This design was run with modified .lib files in place of the original ASAP7 PDK's. Gate delays, capacitances and power were changed (see the excerpt below), so these are not the results of the original ASAP7. The PDK's .lef, .gds and wire RC files are unchanged.

===== src/rtl/K005297_supbd_pkg.sv =====
`default_nettype none
// ============================================================================
//  Module   : K005297_supbd_pkg
//  Purpose  : Shared state encoding, fault codes and rotation slot index for
//             the SUPBD length-counter sequencer and its helpers.
//  Revision : 1.0  initial release
// ============================================================================
package K005297_supbd_pkg;

  // One-hot sequencer states
  typedef enum logic [6:0] {
    ST_IDLE     = 7'b000_0001,
    ST_ARM      = 7'b000_0010,
    ST_START    = 7'b000_0100,
    ST_WAIT_ACT = 7'b000_1000,
    ST_ACTIVE   = 7'b001_0000,
    ST_DONE     = 7'b010_0000,
    ST_FAULT    = 7'b100_0000
  } state_t;

  // Fault codes reported on ERRCODE
  localparam logic [1:0] c_ERR_NONE  = 2'b00;
  localparam logic [1:0] c_ERR_NOACK = 2'b01;
  localparam logic [1:0] c_ERR_TMO   = 2'b10;
  localparam logic [1:0] c_ERR_ABORT = 2'b11;

  // Rotation slot at which a burst is launched
  localparam int unsigned c_PHASE19 = 19;

endpackage
`default_nettype wire


===== src/rtl/K005297_rotwdt.sv =====
`default_nettype none
// ============================================================================
//  Module   : K005297_rotwdt
//  Purpose  : Rotation-count watchdog. Counts phase ticks while enabled and
//             flags the tick on which the count reaches LIMIT.
//  Revision : 1.0  initial release
// ============================================================================
module K005297_rotwdt #(
  parameter int unsigned LIMIT = 4   // rotations before terminal, 1..7
) (
  input  logic i_MCLK,
  input  logic i_RST,
  input  logic i_CE,     // clock enable (active high)
  input  logic i_CLR,    // hold counter at zero
  input  logic i_PH,     // qualifying phase seen this tick
  output logic o_TERM    // this tick completes LIMIT rotations
);

  localparam logic [2:0] c_LAST = 3'(LIMIT - 1);

  logic [2:0] cnt_q;
  logic [2:0] cnt_d;

  // Next count: clear dominates, otherwise saturating increment on phase
  always_comb begin
    cnt_d = cnt_q;
    if (i_CLR) begin
      cnt_d = '0;
    end else if (i_PH && (cnt_q != 3'd7)) begin
      cnt_d = cnt_q + 3'd1;
    end
  end

  // Counter register, advancing only on enabled ticks
  always_ff @(posedge i_MCLK) begin
    if (i_RST) begin
      cnt_q <= '0;
    end else if (i_CE) begin
      cnt_q <= cnt_d;
    end
  end

  assign o_TERM = i_CE & ~i_CLR & i_PH & (cnt_q == c_LAST);

endmodule
`default_nettype wire


===== src/rtl/k005297_supbdseq.sv =====
`default_nettype none
// ============================================================================
//  Module   : k005297_supbdseq
//  Purpose  : SUPBD burst sequencer. Queues one request, launches the length
//             counter at rotation slot 19, supervises ack/active/timeout and
//             reports completion, length check and fault status.
//  Revision : 1.0  initial release
// ============================================================================
module k005297_supbdseq
  import K005297_supbd_pkg::*;
#(
  parameter int unsigned EXP_BITS  = 14,
  parameter int unsigned TMO_ROT   = 4,
  parameter int unsigned ACK_TICKS = 3
) (
  input  logic        i_MCLK,
  input  logic        i_RST,
  input  logic        i_CLK2M_PCEN_n,
  input  logic [19:0] i_ROT20_n,
  input  logic        i_SYS_RUN_FLAG,
  input  logic        i_SUPBD_REQ,
  input  logic        i_SUPBDLCNTR_CNT,
  input  logic        i_SUPBD_ACT_n,
  input  logic        i_SUPBD_END_n,
  output logic        o_SUPBD_START_n,
  output logic        o_BUSY,
  output logic        o_DONE,
  output logic        o_LEN_OK,
  output logic [7:0]  o_BITCNT,
  output logic        o_ERR,
  output logic [1:0]  o_ERRCODE,
  output logic        o_REQ_OVF
);

  localparam logic [7:0] c_ACK_LAST = 8'(ACK_TICKS - 1);
  localparam logic [7:0] c_EXP_BITS = 8'(EXP_BITS);

  logic w_tick;
  logic w_ph19;
  logic w_tmo;
  logic w_unused_in;

  state_t     state_q,   state_d;
  logic       pend_q,    pend_d;
  logic       ovf_q,     ovf_d;
  logic [7:0] bitcnt_q,  bitcnt_d;
  logic [7:0] ackcnt_q,  ackcnt_d;
  logic [1:0] code_q,    code_d;
  logic       start_n_q, start_n_d;
  logic       busy_q,    busy_d;
  logic       done_q,    done_d;
  logic       lenok_q,   lenok_d;
  logic       err_q,     err_d;
  logic [1:0] errcode_q, errcode_d;

  assign w_tick = ~i_CLK2M_PCEN_n;
  assign w_ph19 = ~i_ROT20_n[c_PHASE19];
  // END_n is status only; remaining phase bits are not needed here
  assign w_unused_in = ^{i_SUPBD_END_n, i_ROT20_n};

  // Rotation timer runs only while the counter reports active
  K005297_rotwdt #(
    .LIMIT (TMO_ROT)
  ) u_rotwdt (
    .i_MCLK (i_MCLK),
    .i_RST  (i_RST),
    .i_CE   (w_tick),
    .i_CLR  (state_q != ST_ACTIVE),
    .i_PH   (w_ph19),
    .o_TERM (w_tmo)
  );

  // Request queue, next-state and registered-output decode
  always_comb begin
    state_d   = state_q;
    pend_d    = pend_q;
    ovf_d     = ovf_q;
    bitcnt_d  = bitcnt_q;
    ackcnt_d  = ackcnt_q;
    code_d    = code_q;
    done_d    = 1'b0;
    err_d     = 1'b0;
    lenok_d   = lenok_q;
    errcode_d = errcode_q;

    // One-deep queue: a second request while one is waiting is an overflow
    if (!i_SYS_RUN_FLAG) begin
      pend_d = 1'b0;
    end else if ((state_q != ST_IDLE) && i_SUPBD_REQ) begin
      if (pend_q) begin
        ovf_d = 1'b1;
      end
      pend_d = 1'b1;
    end

    case (state_q)
      ST_IDLE: begin
        if (i_SYS_RUN_FLAG && (i_SUPBD_REQ || pend_q)) begin
          state_d  = ST_ARM;
          pend_d   = 1'b0;
          ovf_d    = 1'b0;
          bitcnt_d = '0;
        end
      end
      ST_ARM: begin
        if (!i_SYS_RUN_FLAG) begin
          state_d = ST_FAULT;
          code_d  = c_ERR_ABORT;
        end else if (w_ph19) begin
          state_d = ST_START;
        end
      end
      ST_START: begin
        state_d  = ST_WAIT_ACT;
        ackcnt_d = '0;
      end
      ST_WAIT_ACT: begin
        if (!i_SYS_RUN_FLAG) begin
          state_d = ST_FAULT;
          code_d  = c_ERR_ABORT;
        end else if (!i_SUPBD_ACT_n) begin
          state_d = ST_ACTIVE;
        end else if (ackcnt_q >= c_ACK_LAST) begin
          state_d = ST_FAULT;
          code_d  = c_ERR_NOACK;
        end else begin
          ackcnt_d = ackcnt_q + 8'd1;
        end
      end
      ST_ACTIVE: begin
        if (i_SUPBDLCNTR_CNT && (bitcnt_q != 8'hFF)) begin
          bitcnt_d = bitcnt_q + 8'd1;
        end
        // Abort outranks normal end, which outranks timeout
        if (i_SUPBD_ACT_n && !i_SYS_RUN_FLAG) begin
          state_d = ST_FAULT;
          code_d  = c_ERR_ABORT;
        end else if (i_SUPBD_ACT_n) begin
          state_d = ST_DONE;
        end else if (w_tmo) begin
          state_d = ST_FAULT;
          code_d  = c_ERR_TMO;
        end
      end
      ST_DONE: begin
        done_d    = 1'b1;
        lenok_d   = (bitcnt_q == c_EXP_BITS);
        errcode_d = c_ERR_NONE;
        state_d   = ST_IDLE;
      end
      ST_FAULT: begin
        err_d     = 1'b1;
        errcode_d = code_q;
        lenok_d   = 1'b0;
        state_d   = ST_IDLE;
      end
      default: begin
        state_d = ST_IDLE;
      end
    endcase

    // START_n and BUSY track the state being entered, so they are flops
    start_n_d = (state_d != ST_START);
    busy_d    = (state_d != ST_IDLE);
  end

  // State and output registers; reset acts on every edge, updates on ticks
  always_ff @(posedge i_MCLK) begin
    if (i_RST) begin
      state_q   <= ST_IDLE;
      pend_q    <= 1'b0;
      ovf_q     <= 1'b0;
      bitcnt_q  <= '0;
      ackcnt_q  <= '0;
      code_q    <= c_ERR_NONE;
      start_n_q <= 1'b1;
      busy_q    <= 1'b0;
      done_q    <= 1'b0;
      lenok_q   <= 1'b0;
      err_q     <= 1'b0;
      errcode_q <= c_ERR_NONE;
    end else if (w_tick) begin
      state_q   <= state_d;
      pend_q    <= pend_d;
      ovf_q     <= ovf_d;
      bitcnt_q  <= bitcnt_d;
      ackcnt_q  <= ackcnt_d;
      code_q    <= code_d;
      start_n_q <= start_n_d;
      busy_q    <= busy_d;
      done_q    <= done_d;
      lenok_q   <= lenok_d;
      err_q     <= err_d;
      errcode_q <= errcode_d;
    end
  end

  assign o_SUPBD_START_n = start_n_q;
  assign o_BUSY          = busy_q;
  assign o_DONE          = done_q;
  assign o_LEN_OK        = lenok_q;
  assign o_BITCNT        = bitcnt_q;
  assign o_ERR           = err_q;
  assign o_ERRCODE       = errcode_q;
  assign o_REQ_OVF       = ovf_q;

endmodule
`default_nettype wire


===== config.mk =====
export PLATFORM = asap7
export DESIGN_NAME = k005297_supbdseq
export DESIGN_NICKNAME = d
export VERILOG_FILES = /design/src/rtl/K005297_supbd_pkg.sv /design/src/rtl/K005297_rotwdt.sv /design/src/rtl/k005297_supbdseq.sv
export SDC_FILE = /design/constraint.sdc
export NUM_CORES = 1
export LEC_CHECK = 0
export ABC_CLOCK_PERIOD_IN_PS = 330
export BUFFER_PORTS_ARGS = -buffer_cell BUFx2_ASAP7_75t_R
export CAP_MARGIN = 15
export CORE_UTILIZATION = 40
export CORNER = TC
export CTS_BUF_LIST = BUFx16f_ASAP7_75t_R
export CTS_CLUSTER_DIAMETER = 20
export CTS_CLUSTER_SIZE = 24
export DETAILED_ROUTE_END_ITERATION = 8
export HOLD_SLACK_MARGIN = 6.0
export PLACE_DENSITY_LB_ADDON = 0.15
export SYNTH_ARGS = -nofsm -noshare
export SYNTH_HDL_FRONTEND = slang
export SYNTH_SLANG_ARGS = --single-unit
export TC_NLDM_LIB_FILES = /design/modified/asap7sc7p5t_AO_RVT_TT_nldm_211120.lib /design/modified/asap7sc7p5t_INVBUF_RVT_TT_nldm_220122.lib /design/modified/asap7sc7p5t_OA_RVT_TT_nldm_211120.lib /design/modified/asap7sc7p5t_SIMPLE_RVT_TT_nldm_211120.lib /design/modified/asap7sc7p5t_SEQ_RVT_TT_nldm_220123.lib

===== constraint.sdc =====
# times in ps, capacitances in fF
create_clock -name i_MCLK -period 330 [get_ports i_MCLK]
set_clock_uncertainty 10 [all_clocks]
set_input_delay 82.5 -clock i_MCLK [delete_from_list [all_inputs] [get_ports i_MCLK]]
set_output_delay 82.5 -clock i_MCLK [all_outputs]
set_load 0.5 [all_outputs]

===== asap7_excerpts/config.mk =====
# Excerpt of asap7/config.mk
# A value set with ?= is a default, which the design's own settings replace.
export DONT_USE_CELLS          = *x1p*_ASAP7* *xp*_ASAP7*
export DONT_USE_CELLS          += SDF* ICG*
export PLACE_DENSITY ?= 0.60
export MIN_ROUTING_LAYER       ?= M2
export MIN_CLK_ROUTING_LAYER   ?= M4
export MAX_ROUTING_LAYER       ?= M7

===== asap7_excerpts/tech.lef =====
# Excerpt of asap7/lef/asap7_tech_1x_201209.lef
LAYER M1
  TYPE ROUTING ;
  DIRECTION VERTICAL ;
  PITCH 0.036 ;
  WIDTH 0.018 ;
END M1
LAYER M2
  TYPE ROUTING ;
  DIRECTION HORIZONTAL ;
  WIDTH 0.018 ;
  PITCH 0.045 0.036 ;
END M2
LAYER M3
  TYPE ROUTING ;
  DIRECTION VERTICAL ;
  PITCH 0.036 ;
  WIDTH 0.018 ;
END M3
LAYER M4
  TYPE ROUTING ;
  DIRECTION HORIZONTAL ;
  PITCH 0.048 ;
  WIDTH 0.024 ;
END M4
LAYER M5
  TYPE ROUTING ;
  DIRECTION VERTICAL ;
  PITCH 0.048 ;
  WIDTH 0.024 ;
END M5
LAYER M6
  TYPE ROUTING ;
  DIRECTION HORIZONTAL ;
  PITCH 0.064 ;
  WIDTH 0.032 ;
END M6
LAYER M7
  TYPE ROUTING ;
  DIRECTION VERTICAL ;
  PITCH 0.064 ;
  WIDTH 0.032 ;
  TYPE ROUTING ;
  DIRECTION VERTICAL ;
END M7
# Excerpt of asap7/lef/asap7sc7p5t_28_R_1x_220121a.lef
SITE asap7sc7p5t
  CLASS CORE ;
  SIZE 0.054 BY 0.270 ;
END asap7sc7p5t

===== asap7_excerpts/setRC.tcl =====
# Excerpt of asap7/setRC.tcl
# Resistance in kohm and capacitance in fF, per um of wire. Final timing uses extracted values instead.
set_layer_rc -layer M2 -resistance 4.62311E-02 -capacitance 1.84542E-01
set_layer_rc -layer M3 -resistance 3.63251E-02 -capacitance 1.53955E-01
set_layer_rc -layer M4 -resistance 2.03083E-02 -capacitance 1.89434E-01
set_layer_rc -layer M5 -resistance 1.93005E-02 -capacitance 1.71593E-01
set_layer_rc -layer M6 -resistance 1.18619E-02 -capacitance 1.76146E-01
set_layer_rc -layer M7 -resistance 1.25311E-02 -capacitance 1.47030E-01
set_wire_rc -signal -resistance 3.23151E-02 -capacitance 1.73323E-01
set_wire_rc -clock -resistance 5.13971E-02 -capacitance 1.44549E-01

===== asap7_excerpts/modified/cells.lib =====
/* modified .lib (not the original values) */
/* Excerpt of the modified library that the flow read. It holds, for a selection of cell families,
   the type with the most instances after synthesis (run 1). It also covers part of the worst setup
   path after synthesis (run 1). Some of that path's arcs have their delay table, with only the
   index points near the path's slews and loads. Further tables are examples, with their first few
   index points only. All files have the units and conditions of the first. Other cells, attributes
   and tables are omitted. */
/* /design/modified/asap7sc7p5t_AO_RVT_TT_nldm_211120.lib (modified) */
library (asap7sc7p5t_AO_RVT_TT_nldm_211120) {
  delay_model : table_lookup;
  capacitive_load_unit (1,ff);
  leakage_power_unit : "1pW";
  time_unit : "1ps";
  voltage_unit : "1V";
  nom_voltage : 0.7;
  lu_table_template (delay_template_7x7_x1) {
    variable_1 : input_net_transition;
    variable_2 : total_output_net_capacitance;
  }
  cell (AO21x1_ASAP7_75t_R) {
    area : 0.08748;
    leakage_power () {
      value : 120.12;
    }
    pin (Y) {
      direction : output;
      function : "(A1 * A2) + (B)";
      max_capacitance : 46.08;
    }
    pin (A1) {
      direction : input;
      capacitance : 0.578266;
      rise_capacitance : 0.578266;
      fall_capacitance : 0.569378;
    }
    pin (A2) {
      direction : input;
      capacitance : 0.592821;
      rise_capacitance : 0.592821;
      fall_capacitance : 0.592394;
    }
    pin (B) {
      direction : input;
      capacitance : 0.593566;
      rise_capacitance : 0.58709;
      fall_capacitance : 0.593566;
    }
  }
  cell (AOI21x1_ASAP7_75t_R) {
    area : 0.11664;
    pin (Y) {
      direction : output;
      function : "(!A1 * !B) + (!A2 * !B)";
      max_capacitance : 23.04;
      timing () {
        related_pin : "A2";
        timing_sense : negative_unate;
        timing_type : combinational;
        cell_rise (delay_template_7x7_x1) {
          index_1 ("10, 20");
          index_2 ("0.36, 0.72");
          values ( \
            "8.26605, 9.41601", \
            "10.1, 11.4342" \
          );
        }
      }
    }
    pin (A1) {
      direction : input;
      capacitance : 1.15702;
      rise_capacitance : 1.14278;
      fall_capacitance : 1.15702;
    }
    pin (A2) {
      direction : input;
      capacitance : 1.00182;
      rise_capacitance : 1.00182;
      fall_capacitance : 1.00096;
    }
    pin (B) {
      direction : input;
      capacitance : 1.17974;
      rise_capacitance : 1.17974;
      fall_capacitance : 1.1777;
    }
  }
}
/* /design/modified/asap7sc7p5t_INVBUF_RVT_TT_nldm_220122.lib (modified) */
library (asap7sc7p5t_INVBUF_RVT_TT_nldm_211120) {
  lu_table_template (delay_template_7x7_x1) {
    variable_1 : input_net_transition;
    variable_2 : total_output_net_capacitance;
  }
  power_lut_template (power_template_7x7_x1) {
    variable_1 : input_transition_time;
    variable_2 : total_output_net_capacitance;
  }
  cell (BUFx2_ASAP7_75t_R) {
    area : 0.0729;
    leakage_power () {
      value : 105.048;
    }
    pin (Y) {
      direction : output;
      function : "A";
      max_capacitance : 92.16;
      timing () {
        related_pin : "A";
        timing_sense : positive_unate;
        timing_type : combinational;
        cell_fall (delay_template_7x7_x1) {
          index_1 ("5, 10, 20");
          index_2 ("2.88, 5.76, 11.52, 23.04");
          values ( \
            "17.8597, 22.2278, 30.2607, 45.8938", \
            "19.2765, 23.6451, 31.6784, 47.3401", \
            "22.2599, 26.5729, 34.6908, 50.3448" \
          );
        }
      }
    }
    pin (A) {
      direction : input;
      capacitance : 0.619764;
      rise_capacitance : 0.619764;
      fall_capacitance : 0.619707;
    }
  }
  cell (INVx1_ASAP7_75t_R) {
    area : 0.04374;
    leakage_power () {
      value : 24.0446;
    }
    pin (Y) {
      direction : output;
      function : "!A";
      max_capacitance : 46.08;
      timing () {
        related_pin : "A";
        timing_sense : negative_unate;
        timing_type : combinational;
        cell_rise (delay_template_7x7_x1) {
          index_1 ("20, 40, 80");
          index_2 ("0.72, 1.44");
          values ( \
            "6.72406, 8.85579", \
            "9.10014, 12.0052", \
            "12.2286, 16.3115" \
          );
        }
      }
      internal_power () {
        related_pin : "A";
        rise_power (power_template_7x7_x1) {
          index_1 ("5, 10, 20");
          index_2 ("0.72, 1.44");
          values ( \
            "0.125223, 0.1285", \
            "0.119724, 0.122815", \
            "0.117796, 0.11975" \
          );
        }
      }
    }
    pin (A) {
      direction : input;
      capacitance : 0.681921;
      rise_capacitance : 0.681921;
      fall_capacitance : 0.681612;
    }
  }
}
/* /design/modified/asap7sc7p5t_OA_RVT_TT_nldm_211120.lib (modified) */
library (asap7sc7p5t_OA_RVT_TT_nldm_211120) {
  lu_table_template (delay_template_7x7_x1) {
    variable_1 : input_net_transition;
    variable_2 : total_output_net_capacitance;
  }
  cell (OA21x2_ASAP7_75t_R) {
    area : 0.10206;
    leakage_power () {
      value : 92.4674;
    }
    pin (Y) {
      direction : output;
      function : "(A1 * B) + (A2 * B)";
      max_capacitance : 92.16;
      timing () {
        related_pin : "A1";
        timing_sense : positive_unate;
        timing_type : combinational;
        cell_rise (delay_template_7x7_x1) {
          index_1 ("5, 10, 20");
          index_2 ("1.44, 2.88");
          values ( \
            "17.2486, 20.2644", \
            "18.4923, 21.5061", \
            "21.1993, 24.1673" \
          );
        }
      }
    }
    pin (A1) {
      direction : input;
      capacitance : 0.499216;
      rise_capacitance : 0.49243;
      fall_capacitance : 0.499216;
    }
    pin (A2) {
      direction : input;
      capacitance : 0.526402;
      rise_capacitance : 0.525532;
      fall_capacitance : 0.526402;
    }
    pin (B) {
      direction : input;
      capacitance : 0.515389;
      rise_capacitance : 0.515389;
      fall_capacitance : 0.5086;
    }
  }
}
/* /design/modified/asap7sc7p5t_SIMPLE_RVT_TT_nldm_211120.lib (modified) */
library (asap7sc7p5t_SIMPLE_RVT_TT_nldm_211120) {
  lu_table_template (delay_template_7x7_x1) {
    variable_1 : input_net_transition;
    variable_2 : total_output_net_capacitance;
  }
  power_lut_template (power_template_7x7_x1) {
    variable_1 : input_transition_time;
    variable_2 : total_output_net_capacitance;
  }
  cell (AND5x1_ASAP7_75t_R) {
    area : 0.11664;
    leakage_power () {
      value : 63.3395;
    }
    pin (Y) {
      direction : output;
      function : "(A * B * C * D * E)";
      max_capacitance : 368.64;
      timing () {
        related_pin : "A";
        timing_sense : positive_unate;
        timing_type : combinational;
        cell_rise (delay_template_7x7_x1) {
          index_1 ("20, 40");
          index_2 ("5.76, 11.52, 23.04");
          values ( \
            "42.6916, 59.8842, 93.2276", \
            "46.589, 63.7932, 97.1418" \
          );
        }
      }
    }
    pin (A) {
      direction : input;
      capacitance : 0.618545;
      rise_capacitance : 0.616252;
      fall_capacitance : 0.618545;
    }
    pin (B) {
      direction : input;
      capacitance : 0.561194;
      rise_capacitance : 0.561194;
      fall_capacitance : 0.548376;
    }
    pin (C) {
      direction : input;
      capacitance : 0.560081;
      rise_capacitance : 0.560081;
      fall_capacitance : 0.545863;
    }
    pin (D) {
      direction : input;
      capacitance : 0.561808;
      rise_capacitance : 0.561808;
      fall_capacitance : 0.54632;
    }
    pin (E) {
      direction : input;
      capacitance : 0.606029;
      rise_capacitance : 0.606029;
      fall_capacitance : 0.589338;
    }
  }
  cell (NAND2x1_ASAP7_75t_R) {
    area : 0.08748;
    leakage_power () {
      value : 66.6019;
    }
    pin (Y) {
      direction : output;
      function : "(!A) + (!B)";
      max_capacitance : 46.08;
      timing () {
        related_pin : "A";
        timing_sense : negative_unate;
        timing_type : combinational;
        cell_rise (delay_template_7x7_x1) {
          index_1 ("5, 10, 20");
          index_2 ("0.72, 1.44, 2.88");
          values ( \
            "10.9997, 14.1418, 20.2702", \
            "12.818, 16.0632, 22.1712", \
            "16.6957, 19.8798, 26.0634" \
          );
        }
      }
    }
    pin (A) {
      direction : input;
      capacitance : 1.0892;
      rise_capacitance : 1.0892;
      fall_capacitance : 1.04937;
    }
    pin (B) {
      direction : input;
      capacitance : 1.08936;
      rise_capacitance : 1.08773;
      fall_capacitance : 1.08936;
    }
  }
  cell (NOR2x1_ASAP7_75t_R) {
    area : 0.08748;
    leakage_power () {
      value : 45.9552;
    }
    pin (Y) {
      direction : output;
      function : "(!A * !B)";
      max_capacitance : 46.08;
      timing () {
        related_pin : "A";
        timing_sense : negative_unate;
        timing_type : combinational;
        cell_fall (delay_template_7x7_x1) {
          index_1 ("10, 20, 40");
          index_2 ("1.44, 2.88");
          values ( \
            "12.6903, 17.3607", \
            "16.0983, 20.8713", \
            "21.5501, 27.5037" \
          );
        }
      }
    }
    pin (A) {
      direction : input;
      capacitance : 0.921251;
      rise_capacitance : 0.886644;
      fall_capacitance : 0.921251;
    }
    pin (B) {
      direction : input;
      capacitance : 0.935806;
      rise_capacitance : 0.935806;
      fall_capacitance : 0.933533;
    }
  }
  cell (OR3x1_ASAP7_75t_R) {
    area : 0.08748;
    leakage_power () {
      value : 47.4175;
    }
    pin (Y) {
      direction : output;
      function : "(A) + (B) + (C)";
      max_capacitance : 46.08;
      timing () {
        related_pin : "C";
        timing_sense : positive_unate;
        timing_type : combinational;
        cell_fall (delay_template_7x7_x1) {
          index_1 ("20, 40");
          index_2 ("0.72, 1.44");
          values ( \
            "25.2416, 28.151", \
            "28.2288, 31.1669" \
          );
        }
      }
      internal_power () {
        related_pin : "C";
        rise_power (power_template_7x7_x1) {
          index_1 ("5, 10, 20");
          index_2 ("0.72, 1.44");
          values ( \
            "0.0821086, 0.085544", \
            "0.0790813, 0.0824528", \
            "0.0759302, 0.0785665" \
          );
        }
      }
    }
    pin (A) {
      direction : input;
      capacitance : 0.715726;
      rise_capacitance : 0.715726;
      fall_capacitance : 0.713189;
    }
    pin (B) {
      direction : input;
      capacitance : 0.669205;
      rise_capacitance : 0.655509;
      fall_capacitance : 0.669205;
    }
    pin (C) {
      direction : input;
      capacitance : 0.669551;
      rise_capacitance : 0.654577;
      fall_capacitance : 0.669551;
    }
  }
}
/* /design/modified/asap7sc7p5t_SEQ_RVT_TT_nldm_220123.lib (modified) */
library (asap7sc7p5t_SEQ_RVT_TT_nldm_220123) {
  lu_table_template (delay_template_7x7) {
    variable_1 : input_net_transition;
    variable_2 : total_output_net_capacitance;
  }
  power_lut_template (passive_power_template_7x1) {
    variable_1 : input_transition_time;
  }
  cell (DFFHQNx1_ASAP7_75t_R) {
    area : 0.2916;
    leakage_power () {
      value : 137.842;
    }
    pin (QN) {
      direction : output;
      function : "IQN";
      max_capacitance : 46.08;
      timing () {
        related_pin : "CLK";
        timing_sense : non_unate;
        timing_type : rising_edge;
        cell_rise (delay_template_7x7) {
          index_1 ("5, 10");
          index_2 ("0.72, 1.44");
          values ( \
            "45.9479, 50.7233", \
            "47.6391, 52.4199" \
          );
        }
      }
    }
    pin (CLK) {
      direction : input;
      capacitance : 0.427262;
      rise_capacitance : 0.42702;
      fall_capacitance : 0.427262;
      internal_power () {
        when : "(!D * !QN)";
        fall_power (passive_power_template_7x1) {
          index_1 ("5, 10");
          values ( \
            "0.614006, 0.610333" \
          );
        }
      }
    }
    pin (D) {
      direction : input;
      capacitance : 0.50294;
      rise_capacitance : 0.50294;
      fall_capacitance : 0.500135;
    }
    ff (IQN,IQNN) {
      clocked_on : "CLK";
      next_state : "!D";
    }
  }
}

(results with the modified .lib)
# --- Yosys cells after proc, flatten, opt, wreduce, memory -nomap -nowiden ---
# Index checks and enable logic that the tools add are counted.
word_totals:
  regBits: 37
  inputBits: 28
  out_inout_bits: 16
  elab_cells: 105
op_classes:
  add_sub_neg: 3
  magnitude_cmp: 1
  n_eq_ne: 25
  mux: 40
  bitwise: 6
  reduce_logical: 17
ops:
  columns: ["operator", "count"]
  rows:
  - ["7-bit 2-to-1 mux", 9]
  - ["8-bit 2-to-1 mux", 5]
  - ["7-bit case mux with 5 select lines", 1]
  - ["8-bit case mux with 2 select lines", 2]
  - ["8-bit by 1-bit adder with 8-bit output, second input constant", 2]
  - ["2-bit 2-to-1 mux", 7]
  - ["7-bit by 1-bit != test with 1-bit output, second input constant", 2]
  - ["2-bit != test, second input constant", 6]
  - ["3-bit != test, second input constant", 4]
  - ["1-bit 2-to-1 mux", 11]
  - ["8-bit by 4-bit equality test with 1-bit output, second input constant", 1]
  - ["8-bit by 2-bit >= comparator with 1-bit output, second input constant", 1]
  - ["8-bit != test, second input constant", 1]
  - ["2-bit nonzero test", 4]
  - ["7-bit by 1-bit equality test with 1-bit output, second input constant", 1]
  - ["7-bit by 2-bit equality test with 1-bit output, second input constant", 1]
  - ["7-bit by 3-bit equality test with 1-bit output, second input constant", 1]
  - ["7-bit by 4-bit equality test with 1-bit output, second input constant", 1]
  - ["7-bit by 5-bit equality test with 1-bit output, second input constant", 1]
  - ["7-bit by 6-bit equality test with 1-bit output, second input constant", 1]
  - ["7-bit equality test, second input constant", 1]
  - ["7-bit by 3-bit != test with 1-bit output, second input constant", 1]
  - ["7-bit by 5-bit != test with 1-bit output, second input constant", 1]
  - ["7-bit AND reduction", 1]
  - ["16 further kinds", 26]

# --- Depth between registers and ports, before layout ---
# Gate-level depths: netlist (run 1).
logic_depth:
  word_depth: 10
  mapped_depth: 8

# --- By module ---
# From an unflattened synthesis (run 1), not the netlist that was laid out.
unflattened:
  cells_unflattened: 249
  hier_area_um2: 31.201
modules_own_cells:
  columns: ["mod", "n_inst", "cells_per_inst", "area_each_um2"]
  rows:
  - ["k005297_supbdseq", 1, 226, 28.344]
  - ["K005297_rotwdt", 1, 23, 2.858]

# --- Worst setup path after synthesis (run 1) ---
# No wires, ideal clock.
synth_path:
  kind: "input-to-reg"
  startpoint: "input i_CLK2M_PCEN_n"
  endpoint: "register errcode_q[0], in the netlist o_ERRCODE[0]"
  setup_ps: 20.4
  t_arrival_ps: 228.9
  slack_ps: 70.6
  cell_stages: 7
  path_buffers: 2
  cell_sequence: "BUFx2 > INVx1 > BUFx2 > AND5x1 > NOR2x1 > OR3x1 > AOI21x1"
synth_via:
  elab_chain_cells: 2
synth_lines:
  columns: ["item", "line_no", "text"]
  rows:
  - ["from (decl)", "k005297_supbdseq.sv:18", "input logic i_CLK2M_PCEN_n,"]
  - ["1-bit inverter (no line)", null, null]
  - ["2-bit AND reduction (no line)", null, null]
  - ["to (signal assigned)", "k005297_supbdseq.sv:181", "errcode_q <= c_ERR_NONE;"]
  - ["to (signal assigned)", "k005297_supbdseq.sv:194", "errcode_q <= errcode_d;"]
  - ["to (decl)", "k005297_supbdseq.sv:54", "logic [1:0] errcode_q, errcode_d;"]
# No other way between the ends.
# A chain may end at the register's enable or synchronous reset.

# --- Worst setup path in the final report (run 1) ---
layout_path:
  startpoint: "register state_q[4]"
  endpoint: "register bitcnt_q[0], in the netlist o_BITCNT[0]"
layout_via:
  elab_chain_cells: 3
  word_cells_on_any_way: 7
  classes_between: "4 x eq/ne; 1 x mux; 2 x reduce/logical"
layout_lines:
  columns: ["item", "line_no", "text"]
  rows:
  - ["from (decl)", "k005297_supbdseq.sv:43", "state_t state_q, state_d;"]
  - ["from (signal assigned)", "k005297_supbdseq.sv:183", "state_q <= state_d;"]
  - ["7-bit by 5-bit equality test with 1-bit output or 7-bit by 1-bit equality test with 1-bit output (tied branches)", "k005297_supbdseq.sv:96", "case (state_q)"]
  - ["2-bit != test (no line) or 2-bit nonzero test (tied branches)", null, null]
  - ["4-bit AND reduction (no line)", null, null]
  - ["to (signal assigned)", "k005297_supbdseq.sv:186", "bitcnt_q <= bitcnt_d;"]
  - ["to (decl)", "k005297_supbdseq.sv:46", "logic [7:0] bitcnt_q, bitcnt_d;"]
# Several ways; a longest one is shown, not always the timed one.

# --- The excerpt's cells in the synthesized netlist (run 1) ---
synth_cells_by_type:
  columns: ["cell", "count", "total_area_um2"]
  rows:
  - ["INVx1", 39, 1.706]
  - ["DFFHQNx1", 37, 10.789]
  - ["OR3x1", 23, 2.012]
  - ["AO21x1", 19, 1.662]
  - ["AOI21x1", 14, 1.633]
  - ["NAND2x1", 12, 1.050]
  - ["NOR2x1", 12, 1.050]
  - ["BUFx2", 12, 0.875]
  - ["OA21x2", 11, 1.123]
  - ["AND5x1", 10, 1.166]
  - ["types not in the excerpt (20)", 65, 7.946]
  - ["all cells", 254, 31.012]

# --- Cell delays on the worst setup path before layout (run 1) ---
# No wires, ideal clock.
synth_path_start:
  kind: "input-to-reg"
  port_arrival_ps: 82.5
synth_arcs:
  columns: ["cell", "pins", "edges", "in_slew_ps", "fanout", "load_cap_fF", "cell_delay_ps"]
  rows:
  - ["BUFx2", "A -> Y", "fall -> fall", 0.0, 8, 6.09, 21.3]
  - ["INVx1", "A -> Y", "fall -> rise", 20.5, 2, 0.98, 7.6]
  - ["BUFx2", "A -> Y", "rise -> rise", 8.5, 10, 6.79, 24.8]
  - ["AND5x1", "A -> Y", "rise -> rise", 27.7, 5, 3.34, 37.0]
  - ["NOR2x1", "A -> Y", "rise -> fall", 28.4, 3, 1.93, 20.2]
  - ["OR3x1", "C -> Y", "fall -> fall", 21.9, 1, 1.00, 26.7]
  - ["AOI21x1", "A2 -> Y", "fall -> rise", 11.3, 1, 0.50, 9.0]
synth_capture:
  t_arrival_ps: 228.9
  required_time_ps: 299.6
  slack_ps: 70.6

(results with the modified .lib)
==> results.ini, run 1 <==
[place]
numPortBuffers=23
gp_congestion=0.527
dpl_worst_slack_ps=50.4
hpwl_um=427

[logic_synthesis]
yosys-top-cells-area=DFFHQNx1, OR3x1, INVx1
syn_area_per_cell_um2=0.122
synth_top_cell_by_area=DFFHQNx1
synth-seq-cells=37
synth_cell_types=30
synth_fp_nets=282
yosysTopAreaCellShare_pct=34.8
ys.flop_type=DFFHQNx1
ys_top_cells_by_count=INVx1, DFFHQNx1, OR3x1
synth_most_common_cell=INVx1
synthCells=254
synth-seq-area-share_pct=34.8
netlist_area_um2=31.0
ys_warn_count=1
async_flop_share_pct=0

[critical_path]
critPathCaptureType=register
r2r_end=o_BITCNT[0]$_SDFFE_PP0P_
required_ps=340
cp_max_fo=11
r2r_start=state_q[4]$_SDFFE_PP0N_
arrival_ps=289
startpoint_type=register
reg2reg_depth=5
critPathKind=reg2reg
r2r_slack_ps=51

[hold_path]
hold_depth=1
hp-start=ackcnt_q[3]$_SDFFE_PP0P_
hold_end=ackcnt_q[3]$_SDFFE_PP0P_
hp-class=reg2reg

[detailed_routing]
wire_per_inst_um=1.73
drtIter0Drc=83
dr_total_vias=2244
wl_m2_um=252
ant_nets=0
m4_length_um=39
top_layer_used=M5
drc=0
vias_per_cell=6.74
wl_m3_um=270
wirelength_um=577
drt_pass1_iterations=3

[power]
power_density_nw_per_um2=9860
swShare_pct=22.2
combPwrFrac_pct=8.6
power.net_switching_mw=0.0759
p_leak_nw=21.7
total_power_mw=0.342
p_int_mw=0.266
clockPowerShare_pct=47.4
seq_power_share_pct=44.0
peakVddDrop_uv=2550

[clocking]
clk_pin_slew_ps=9
cts-root-buf=BUFx16f
cts_resized=0
clockBufferDepth=2
clock-sinks=37
cts_tree=built
htree_levels=2
numCtsBuffers=5
postCtsSetupBuffers=0
clk_latency_ps=35
ctsHoldBuffers=0

[sta]
finalHoldViolCount=0
period_needed_ps=279
worstMarginPinSlew_ps=107
fin_crit_sh_pct=84.6
fin_ws_ps=50.8
fmax_mhz=3580
finalSetupViolations=0
slew_viol_final=0
setup-tns-final_ps=0
rsz0062_at_grt=false
slew_headroom_pct=66.6

[status]
outcome=finished, final reports clean

[final_layout]
drive_gt1_share_pct=23.4
antenna_cells=0
n_fill_cell=419
nets=296
area_growth_pct=11.8

[floorplan]
row_count=32
core_um2=75.6
io-pin-count=44
start_util_pct=41.0
dieArea_um2=117
dieHeight_um=10.8
die_w_um=10.8

[grt]
grt_max_degree=20
grt_pass1_wl_um=952
gr-total-overflow=0
grtUsageTotal_pct=6.51
grt_pass1_vias=2061

[job]
cap_viol_max_count=0

==> area by class of cell <==
type / count / area [um2] / share of cell area [%]
repair buffers: 27 / 2.03 / 5.85
clock inverters: 3 / 0.146 / 0.421
well taps: 64 / 1.87 / 5.38
flip-flops and latches: 37 / 10.8 / 31.1
clock buffers: 5 / 1.60 / 4.63
inverters: 39 / 1.71 / 4.92
multi-input cells: 158 / 16.5 / 47.7
==> sequential cells by signal (all words and copies together) (netlist names) <==
register,flops
o_BITCNT,8
code_q,2
state_q,7
o_LEN_OK,1
o_BUSY,1
o_ERRCODE,2
u_rotwdt.cnt_q,3
o_DONE,1
o_ERR,1
pend_q,1
ackcnt_q,8
o_REQ_OVF,1
o_SUPBD_START_n,1
==> placed cells by master (no fill, tap or decap), drive strengths merged, types with 2 or more instances in the layout <==
cell type and instances:
OR5 3, AOI21 14, OR4 11, AND3 6, AND4 7, OR3 23, NAND3 2, AND5 10
OA211 6, BUF 32, DFFHQN 37, AOI221 2, OAI22 2, AND2 7, INV 42, OA21 11
NAND2 13, AO21 19, NOR2 12, OAI21 4
==> stage by stage <==
stage	instances	utilization, %	hold slack, ps	cell area (um2)
6_report	333	45.9	40.2	34.7
5_1_grt	333	45.9	41.6	34.7
3_3_place_gp	325	43.6	40.5	32.9
4_1_cts	333	45.9	40.4	34.7
2_1_floorplan	254	-	38.2	31.0
3_5_place_dp	325	43.6	40.2	32.9
==> power by group through the flow <==
stage                     sequential (mW)  combinational (mW)  clock, mW
after floorplan                     0.151              0.0288          0
after global placement              0.153              0.0295          0
after detailed placement            0.153              0.0295          0
after CTS                           0.150              0.0296      0.164
after global routing                0.150              0.0311      0.168
final                               0.150              0.0294      0.162
==> kinds of logic (layout without fill, tap and decap cells) <==
| family | after synthesis | in the layout | synth area share [%] |
|---|---|---|---|
| AOI/OAI and AO/OA | 64 | 64 | 23.6 |
| and+or+nand+nor | 94 | 94 | 29.7 |
| buffers and inverters | 59 | 74 | 11.9 |
| DFF | 37 | 37 | 34.8 |
==> layer usage <==
metal | track usage, % | vias to the layer above
M7 | 0 | -
M4 | 2.35 | 17
M1 | - | 920
M6 | 0 | 0
M2 | 15.6 | 1218
M5 | 1.89 | 0
M3 | 12.0 | 89
==> critical path: stages (launching register included) <==
cell	delay (ps)
DFFHQNx1	72
NAND2x1	44
OR4x1	31
AOI221x1	57
OAI22x1	25
OA211x2	25
==> worst max path at each step <==
stage | startpoint | endpoint | slack [ps] | cells after the start
3_5_place_dp | state_q[3]$_SDFFE_PP0N_ | o_BITCNT[0]$_SDFFE_PP0P_ | 50 | 5
4_1_cts | state_q[4]$_SDFFE_PP0N_ | o_BITCNT[0]$_SDFFE_PP0P_ | 53 | 5
6_report | state_q[4]$_SDFFE_PP0N_ | o_BITCNT[0]$_SDFFE_PP0P_ | 51 | 5
3_3_place_gp | state_q[4]$_SDFFE_PP0N_ | o_BITCNT[0]$_SDFFE_PP0P_ | 50 | 5
2_1_floorplan | i_CLK2M_PCEN_n | o_ERRCODE[0]$_SDFFE_PP0P_ | 71 | 7
5_1_grt | state_q[4]$_SDFFE_PP0N_ | o_BITCNT[0]$_SDFFE_PP0P_ | 42 | 5
(Power assumes the default switching activity.)
==> inputs of run 2 (changes only) <==
--- a/config.mk
+++ b/config.mk
@@ -5,7 +5,8 @@
 export SDC_FILE = /design/constraint.sdc
 export NUM_CORES = 1
 export LEC_CHECK = 0
-export ABC_CLOCK_PERIOD_IN_PS = 330
+export ABC_AREA = 1
+export ABC_CLOCK_PERIOD_IN_PS = 280
 export BUFFER_PORTS_ARGS = -buffer_cell BUFx2_ASAP7_75t_R
 export CAP_MARGIN = 15
 export CORE_UTILIZATION = 40
==> constraint.sdc (replaced) <==
# times in ps, capacitances in fF
create_clock -name i_MCLK -period 280 [get_ports i_MCLK]
set_clock_uncertainty 10 [all_clocks]
set_input_delay 70 -clock i_MCLK [delete_from_list [all_inputs] [get_ports i_MCLK]]
set_output_delay 70 -clock i_MCLK [all_outputs]
set_load 0.5 [all_outputs]
(results with the modified .lib)
==> run 2 against run 1 <==
Sequential share of layout area is 2.2 points lower; core utilization up 2.7 points; critical path type unchanged; fmax rose by 15%; count of clock-buffer cells in the layout stayed put; highest routed layer unchanged; worst setup slack got worse by 14 ps; hold slack lost 0.79 ps.
==> results.ini, run 2 <==
[clocking]
cts_resized=0
clk_latency_ps=34
ctsHoldBuffers=0
clk_pin_slew_ps=8
cts-root-buf=BUFx16f
cts_tree=built
clock-sinks=37
clockBufferDepth=2
postCtsSetupBuffers=0
numCtsBuffers=5
htree_levels=2

[power]
peakVddDrop_uv=3320
power_density_nw_per_um2=10800
p_leak_nw=25.3
total_power_mw=0.403

[grt]
grt_pass1_vias=2059
gr-total-overflow=0
grt_pass1_wl_um=893
grtUsageTotal_pct=5.64
grt_max_degree=23

[critical_path]
startpoint_type=register
critPathKind=reg2reg
crit_top_cell=OAI21x1
cp_max_fo=9
critPathCaptureType=register
r2r_slack_ps=37
crit_chain=NOR2x1 -> AND4x1 -> AND2x2 -> OAI21x1 -> BUFx3 -> AND3x1 -> OAI21x1 -> INVx2
critPathMaxStageDelay_ps=64
required_ps=293
r2r_end=o_BITCNT[4]$_SDFFE_PP0P_
crit_slowest_cell=DFFHQNx1
arrival_ps=257
reg2reg_depth=8
r2r_start=o_BITCNT[2]$_SDFFE_PP0P_

[logic_synthesis]
synth_fp_nets=314
synth_top_cell_by_area=DFFHQNx1
synthCells=286
syn_area_per_cell_um2=0.113
yosysTopAreaCellShare_pct=33.4
netlist_area_um2=32.3
synth-seq-area-share_pct=33.4
ys_warn_count=1
synth-seq-cells=37
ys.flop_type=DFFHQNx1
yosys-top-cells-area=DFFHQNx1, AND3x1, OAI21x1
ys_top_cells_by_count=INVx1, DFFHQNx1, AND3x1
synth_cell_types=25
async_flop_share_pct=0
synth_most_common_cell=INVx1

[detailed_routing]
wl_m3_um=247
top_layer_used=M5
wl_m2_um=233
drc=0
wirelength_um=528
wire_per_inst_um=1.39
m4_length_um=33
ant_nets=0
drtIter0Drc=34
drt_pass1_iterations=2
vias_per_cell=5.78
dr_total_vias=2191

[place]
gp_congestion=0.537
numPortBuffers=23
hpwl_um=410

[floorplan]
die_w_um=11.0
io-pin-count=44
start_util_pct=42.0
dieHeight_um=11.0
dieArea_um2=121
row_count=32
core_um2=77.0

[sta]
worstMarginPinSlew_ps=113
rsz0062_at_grt=false
slew_viol_final=0
slew_headroom_pct=64.8
whs_ps=39.4
setup-tns-final_ps=0
finalHoldViolCount=0
period_needed_ps=243
fmax_mhz=4110
finalSetupViolations=0
fin_crit_sh_pct=86.9

[hold_path]
hold_depth=1
hp-class=reg2reg
hp-start=ackcnt_q[1]$_SDFFE_PP0P_
hold_end=ackcnt_q[1]$_SDFFE_PP0P_

[job]
cap_viol_max_count=0

[final_layout]
regArea_um2=10.8
area_growth_pct=15.7
final_cell_mix=INVx1, DFFHQNx1, AND3x1, OAI21x1, BUFx2
final_common_cell=INVx1
drive_gt1_share_pct=28.9
multi_input_area_um2=17.4
nets=343
n_fill_cell=411
antenna_cells=0

[status]
outcome=finished, final reports clean

run 2: cell count changes after synthesis, sizes merged, moves of 4 or more:
cell,delta
AND3,+31
NAND2,-4
AND5,-8
OA211,-4
NOR2,+5
OAI21,+19
OR4,-11
AND2,+18
AOI21,+6
INV,+26
BUF,-8
OR3,-17
AO21,-6
run 2: area by class of cell:
cell class,instances,share of cell area [%]
inverter,65,7.76
clock inverter,2,0.351
timing repair buffer,34,7.06
clock buffer,5,4.29
sequential,37,28.9
tap,64,4.99
multi-input combinational,172,46.7
run 2: worst max-delay path: cells and delay by family, from the launching register on:
family / cells / cell delay [ps]
AOI/OAI and AO/OA: 2 / 44
buffers and inverters: 2 / 37
DFF: 1 / 64
and+or+nand+nor: 4 / 77
run 2: power by group:
part | total, mW | switching (mW) | internal (mW) | leakage [nW]
sequential | 0.175 | 0.00149 | 0.173 | 4.86
clock | 0.191 | 0.0640 | 0.127 | 2.03
combinational | 0.0376 | 0.0231 | 0.0145 | 18.4
run 2: cell families (layout without fill, tap and decap cells):
family	count (synthesis)	count (layout)	synth area share, %
and+or+nand+nor	102	102	29.7
buffers and inverters	77	106	12.6
AOI/OAI and AO/OA	69	69	23.8
DFF	37	37	33.4
xor gates and xnor gates	1	1	0.497
run 2: worst max path at each step:
stage               cells after the start                        to  slack (ps)                startpoint
floorplan                               7  o_BITCNT[0]$_SDFFE_PP0P_          39  o_BITCNT[0]$_SDFFE_PP0P_
global placement                        6   state_q[3]$_SDFFE_PP0N_          37   state_q[4]$_SDFFE_PP0N_
detailed placement                      6   state_q[3]$_SDFFE_PP0N_          36   state_q[4]$_SDFFE_PP0N_
CTS                                     8  o_BITCNT[5]$_SDFFE_PP0P_          38  o_BITCNT[2]$_SDFFE_PP0P_
global route                            8  o_BITCNT[5]$_SDFFE_PP0P_          29  o_BITCNT[2]$_SDFFE_PP0P_
finish                                  8  o_BITCNT[4]$_SDFFE_PP0P_          37  o_BITCNT[2]$_SDFFE_PP0P_
run 2: per-layer routing:
metal	vias to the layer above	GRT usage [%]
M3	85	10.8
M2	1118	13.0
M7	-	0
M6	0	0
M5	0	1.82
M4	18	1.82
M1	970	-
run 2: stage by stage:
| step | instance area [um2] | setup WS, ps | utilization [%] | cells |
|---|---|---|---|---|
| 2_1_floorplan | 32.3 | 39.4 | - | 286 |
| 3_3_place_gp | 35.6 | 36.9 | 46.3 | 372 |
| 3_5_place_dp | 35.6 | 36.2 | 46.3 | 372 |
| 4_1_cts | 37.4 | 37.7 | 48.5 | 379 |
| 5_1_grt | 37.4 | 29.1 | 48.5 | 379 |
| 6_report | 37.4 | 36.7 | 48.5 | 379 |
==> inputs of run 3 (changes only) <==
--- a/config.mk
+++ b/config.mk
@@ -11,7 +11,7 @@
 export CAP_MARGIN = 15
 export CORE_UTILIZATION = 40
 export CORNER = TC
-export CTS_BUF_LIST = BUFx16f_ASAP7_75t_R
+export CTS_BUF_LIST = BUFx8_ASAP7_75t_R
 export CTS_CLUSTER_DIAMETER = 20
 export CTS_CLUSTER_SIZE = 24
 export DETAILED_ROUTE_END_ITERATION = 8
(results with the modified .lib)
==> run 3 against run 2 <==
Combinational power hardly changed; clock power down 39%; register-to-register slack is essentially flat; critical path type unchanged; cell count did not move; first-iteration DRC count decreased by 2.9%; non-clock buffer count is the same; core utilization decreased by 0.95 points.
==> results.ini, run 3 (synthesis gave the netlist of run 2 again) <==
[status]
outcome=finished, final reports clean

[critical_path]
r2r_slack_ps=36
startpoint_type=register
critPathCaptureType=register
critPathKind=reg2reg
required_ps=299
arrival_ps=264
cp_max_fo=9
r2r_start=o_BITCNT[2]$_SDFFE_PP0P_
reg2reg_depth=8
r2r_end=o_BITCNT[4]$_SDFFE_PP0P_

[clocking]
clockBufferDepth=2
clk_pin_slew_ps=13
clock-sinks=37
cts_tree=built
clk_latency_ps=40
cts_resized=0
htree_levels=2
numCtsBuffers=5
postCtsSetupBuffers=0
ctsHoldBuffers=0
cts-root-buf=BUFx8

[grt]
gr-total-overflow=0
grt_pass1_wl_um=885
grt_max_degree=23
grtUsageTotal_pct=5.59
grt_pass1_vias=2040

[final_layout]
nets=343
final_common_cell=INVx1
antenna_cells=0
stdcell_count=379
final_cell_mix=INVx1, DFFHQNx1, AND3x1, OAI21x1, BUFx2
n_fill_cell=419
area_growth_pct=13.5
drive_gt1_share_pct=28.9

[sta]
period_needed_ps=244
slew_headroom_pct=64.6
slew_viol_final=0
worstMarginPinSlew_ps=113
fin_crit_sh_pct=87.3
whs_ps=39.6
setup-tns-final_ps=0
finalSetupViolations=0
rsz0062_at_grt=false
finalHoldViolCount=0
fmax_mhz=4090

[floorplan]
die_w_um=11.0
core_um2=77.0
start_util_pct=42.0
dieHeight_um=11.0
row_count=32
io-pin-count=44
dieArea_um2=121

[place]
gp_congestion=0.537
hpwl_um=410
dp_cells=372
numPortBuffers=23

[power]
power_density_nw_per_um2=8910
peakVddDrop_uv=3170
p_leak_nw=24.2

[detailed_routing]
dr_total_vias=2174
ant_nets=0
wirelength_um=525
drc=0
vias_per_cell=5.74
drt_pass1_iterations=2
wire_per_inst_um=1.39
drtIter0Drc=33

[job]
cap_viol_max_count=0

[hold_path]
hp-class=reg2reg
hold_depth=1
hold_end=ackcnt_q[1]$_SDFFE_PP0P_
hp-start=ackcnt_q[1]$_SDFFE_PP0P_

## run 3: cell count changes in the layout (fill, tap and decap cells not counted)
cell / change
BUFx16f: -5
BUFx8: +5
## run 3: worst max-delay path, cell delays in order, from the launching register on
cell and delay [ps]:
DFFHQNx1 65, NOR2x1 24, AND4x1 17, AND2x2 14, OAI21x1 35, BUFx3 33, AND3x1 21, OAI21x1 9
INVx2 4
## run 3: layout make-up
| class | count | area (um2) | share of cell area (%) |
|---|---|---|---|
| Inverter | 65 | 2.90 | 7.92 |
| Tap cell | 64 | 1.87 | 5.09 |
| Multi-Input combinational cell | 172 | 17.4 | 47.6 |
| Sequential cell | 37 | 10.8 | 29.4 |
| Clock inverter | 2 | 0.131 | 0.358 |
| Timing Repair Buffer | 34 | 2.64 | 7.20 |
| Clock buffer | 5 | 0.875 | 2.39 |
## run 3: stage by stage
| step | power (mW) | cell area, um2 | utilization (%) | setup slack [ps] |
|---|---|---|---|---|
| final | 0.326 | 36.6 | 47.6 | 35.6 |
| after global routing | 0.335 | 36.6 | 47.6 | 28.9 |
| after CTS | 0.330 | 36.6 | 47.6 | 36.6 |
| after detailed placement | 0.216 | 35.6 | 46.3 | 36.2 |
| after global placement | 0.215 | 35.6 | 46.3 | 36.9 |
| after floorplan | 0.211 | 32.3 | - | 39.4 |
## run 3: how the worst max path moves through the flow
stage	endpoint	slack, ps	startpoint	cells after the start
finish	o_BITCNT[4]$_SDFFE_PP0P_	36	o_BITCNT[2]$_SDFFE_PP0P_	8
floorplan	o_BITCNT[0]$_SDFFE_PP0P_	39	o_BITCNT[0]$_SDFFE_PP0P_	7
global route	o_BITCNT[5]$_SDFFE_PP0P_	29	o_BITCNT[2]$_SDFFE_PP0P_	8
global placement	state_q[3]$_SDFFE_PP0N_	37	state_q[4]$_SDFFE_PP0N_	6
detailed placement	state_q[3]$_SDFFE_PP0N_	36	state_q[4]$_SDFFE_PP0N_	6
CTS	o_BITCNT[5]$_SDFFE_PP0P_	37	o_BITCNT[2]$_SDFFE_PP0P_	8
## run 3: routing by layer
layer  vias to the layer above  wire length (um)  global-route usage [%]
M1                         970                 -                       -
M2                        1109               234                    12.9
M3                          78               243                    10.7
M4                          17                32                    1.82
M5                           0                14                    1.82
M6                           0                 0                       0
M7                           -                 0                       0
## run 3: report_power, final
| part | internal (mW) | switching [mW] | leakage, nW |
|---|---|---|---|
| clock network | 0.0638 | 0.0519 | 0.979 |
| registers | 0.172 | 0.00149 | 4.86 |
| logic | 0.0145 | 0.0231 | 18.4 |
| total | 0.250 | 0.0765 | 24.2 |
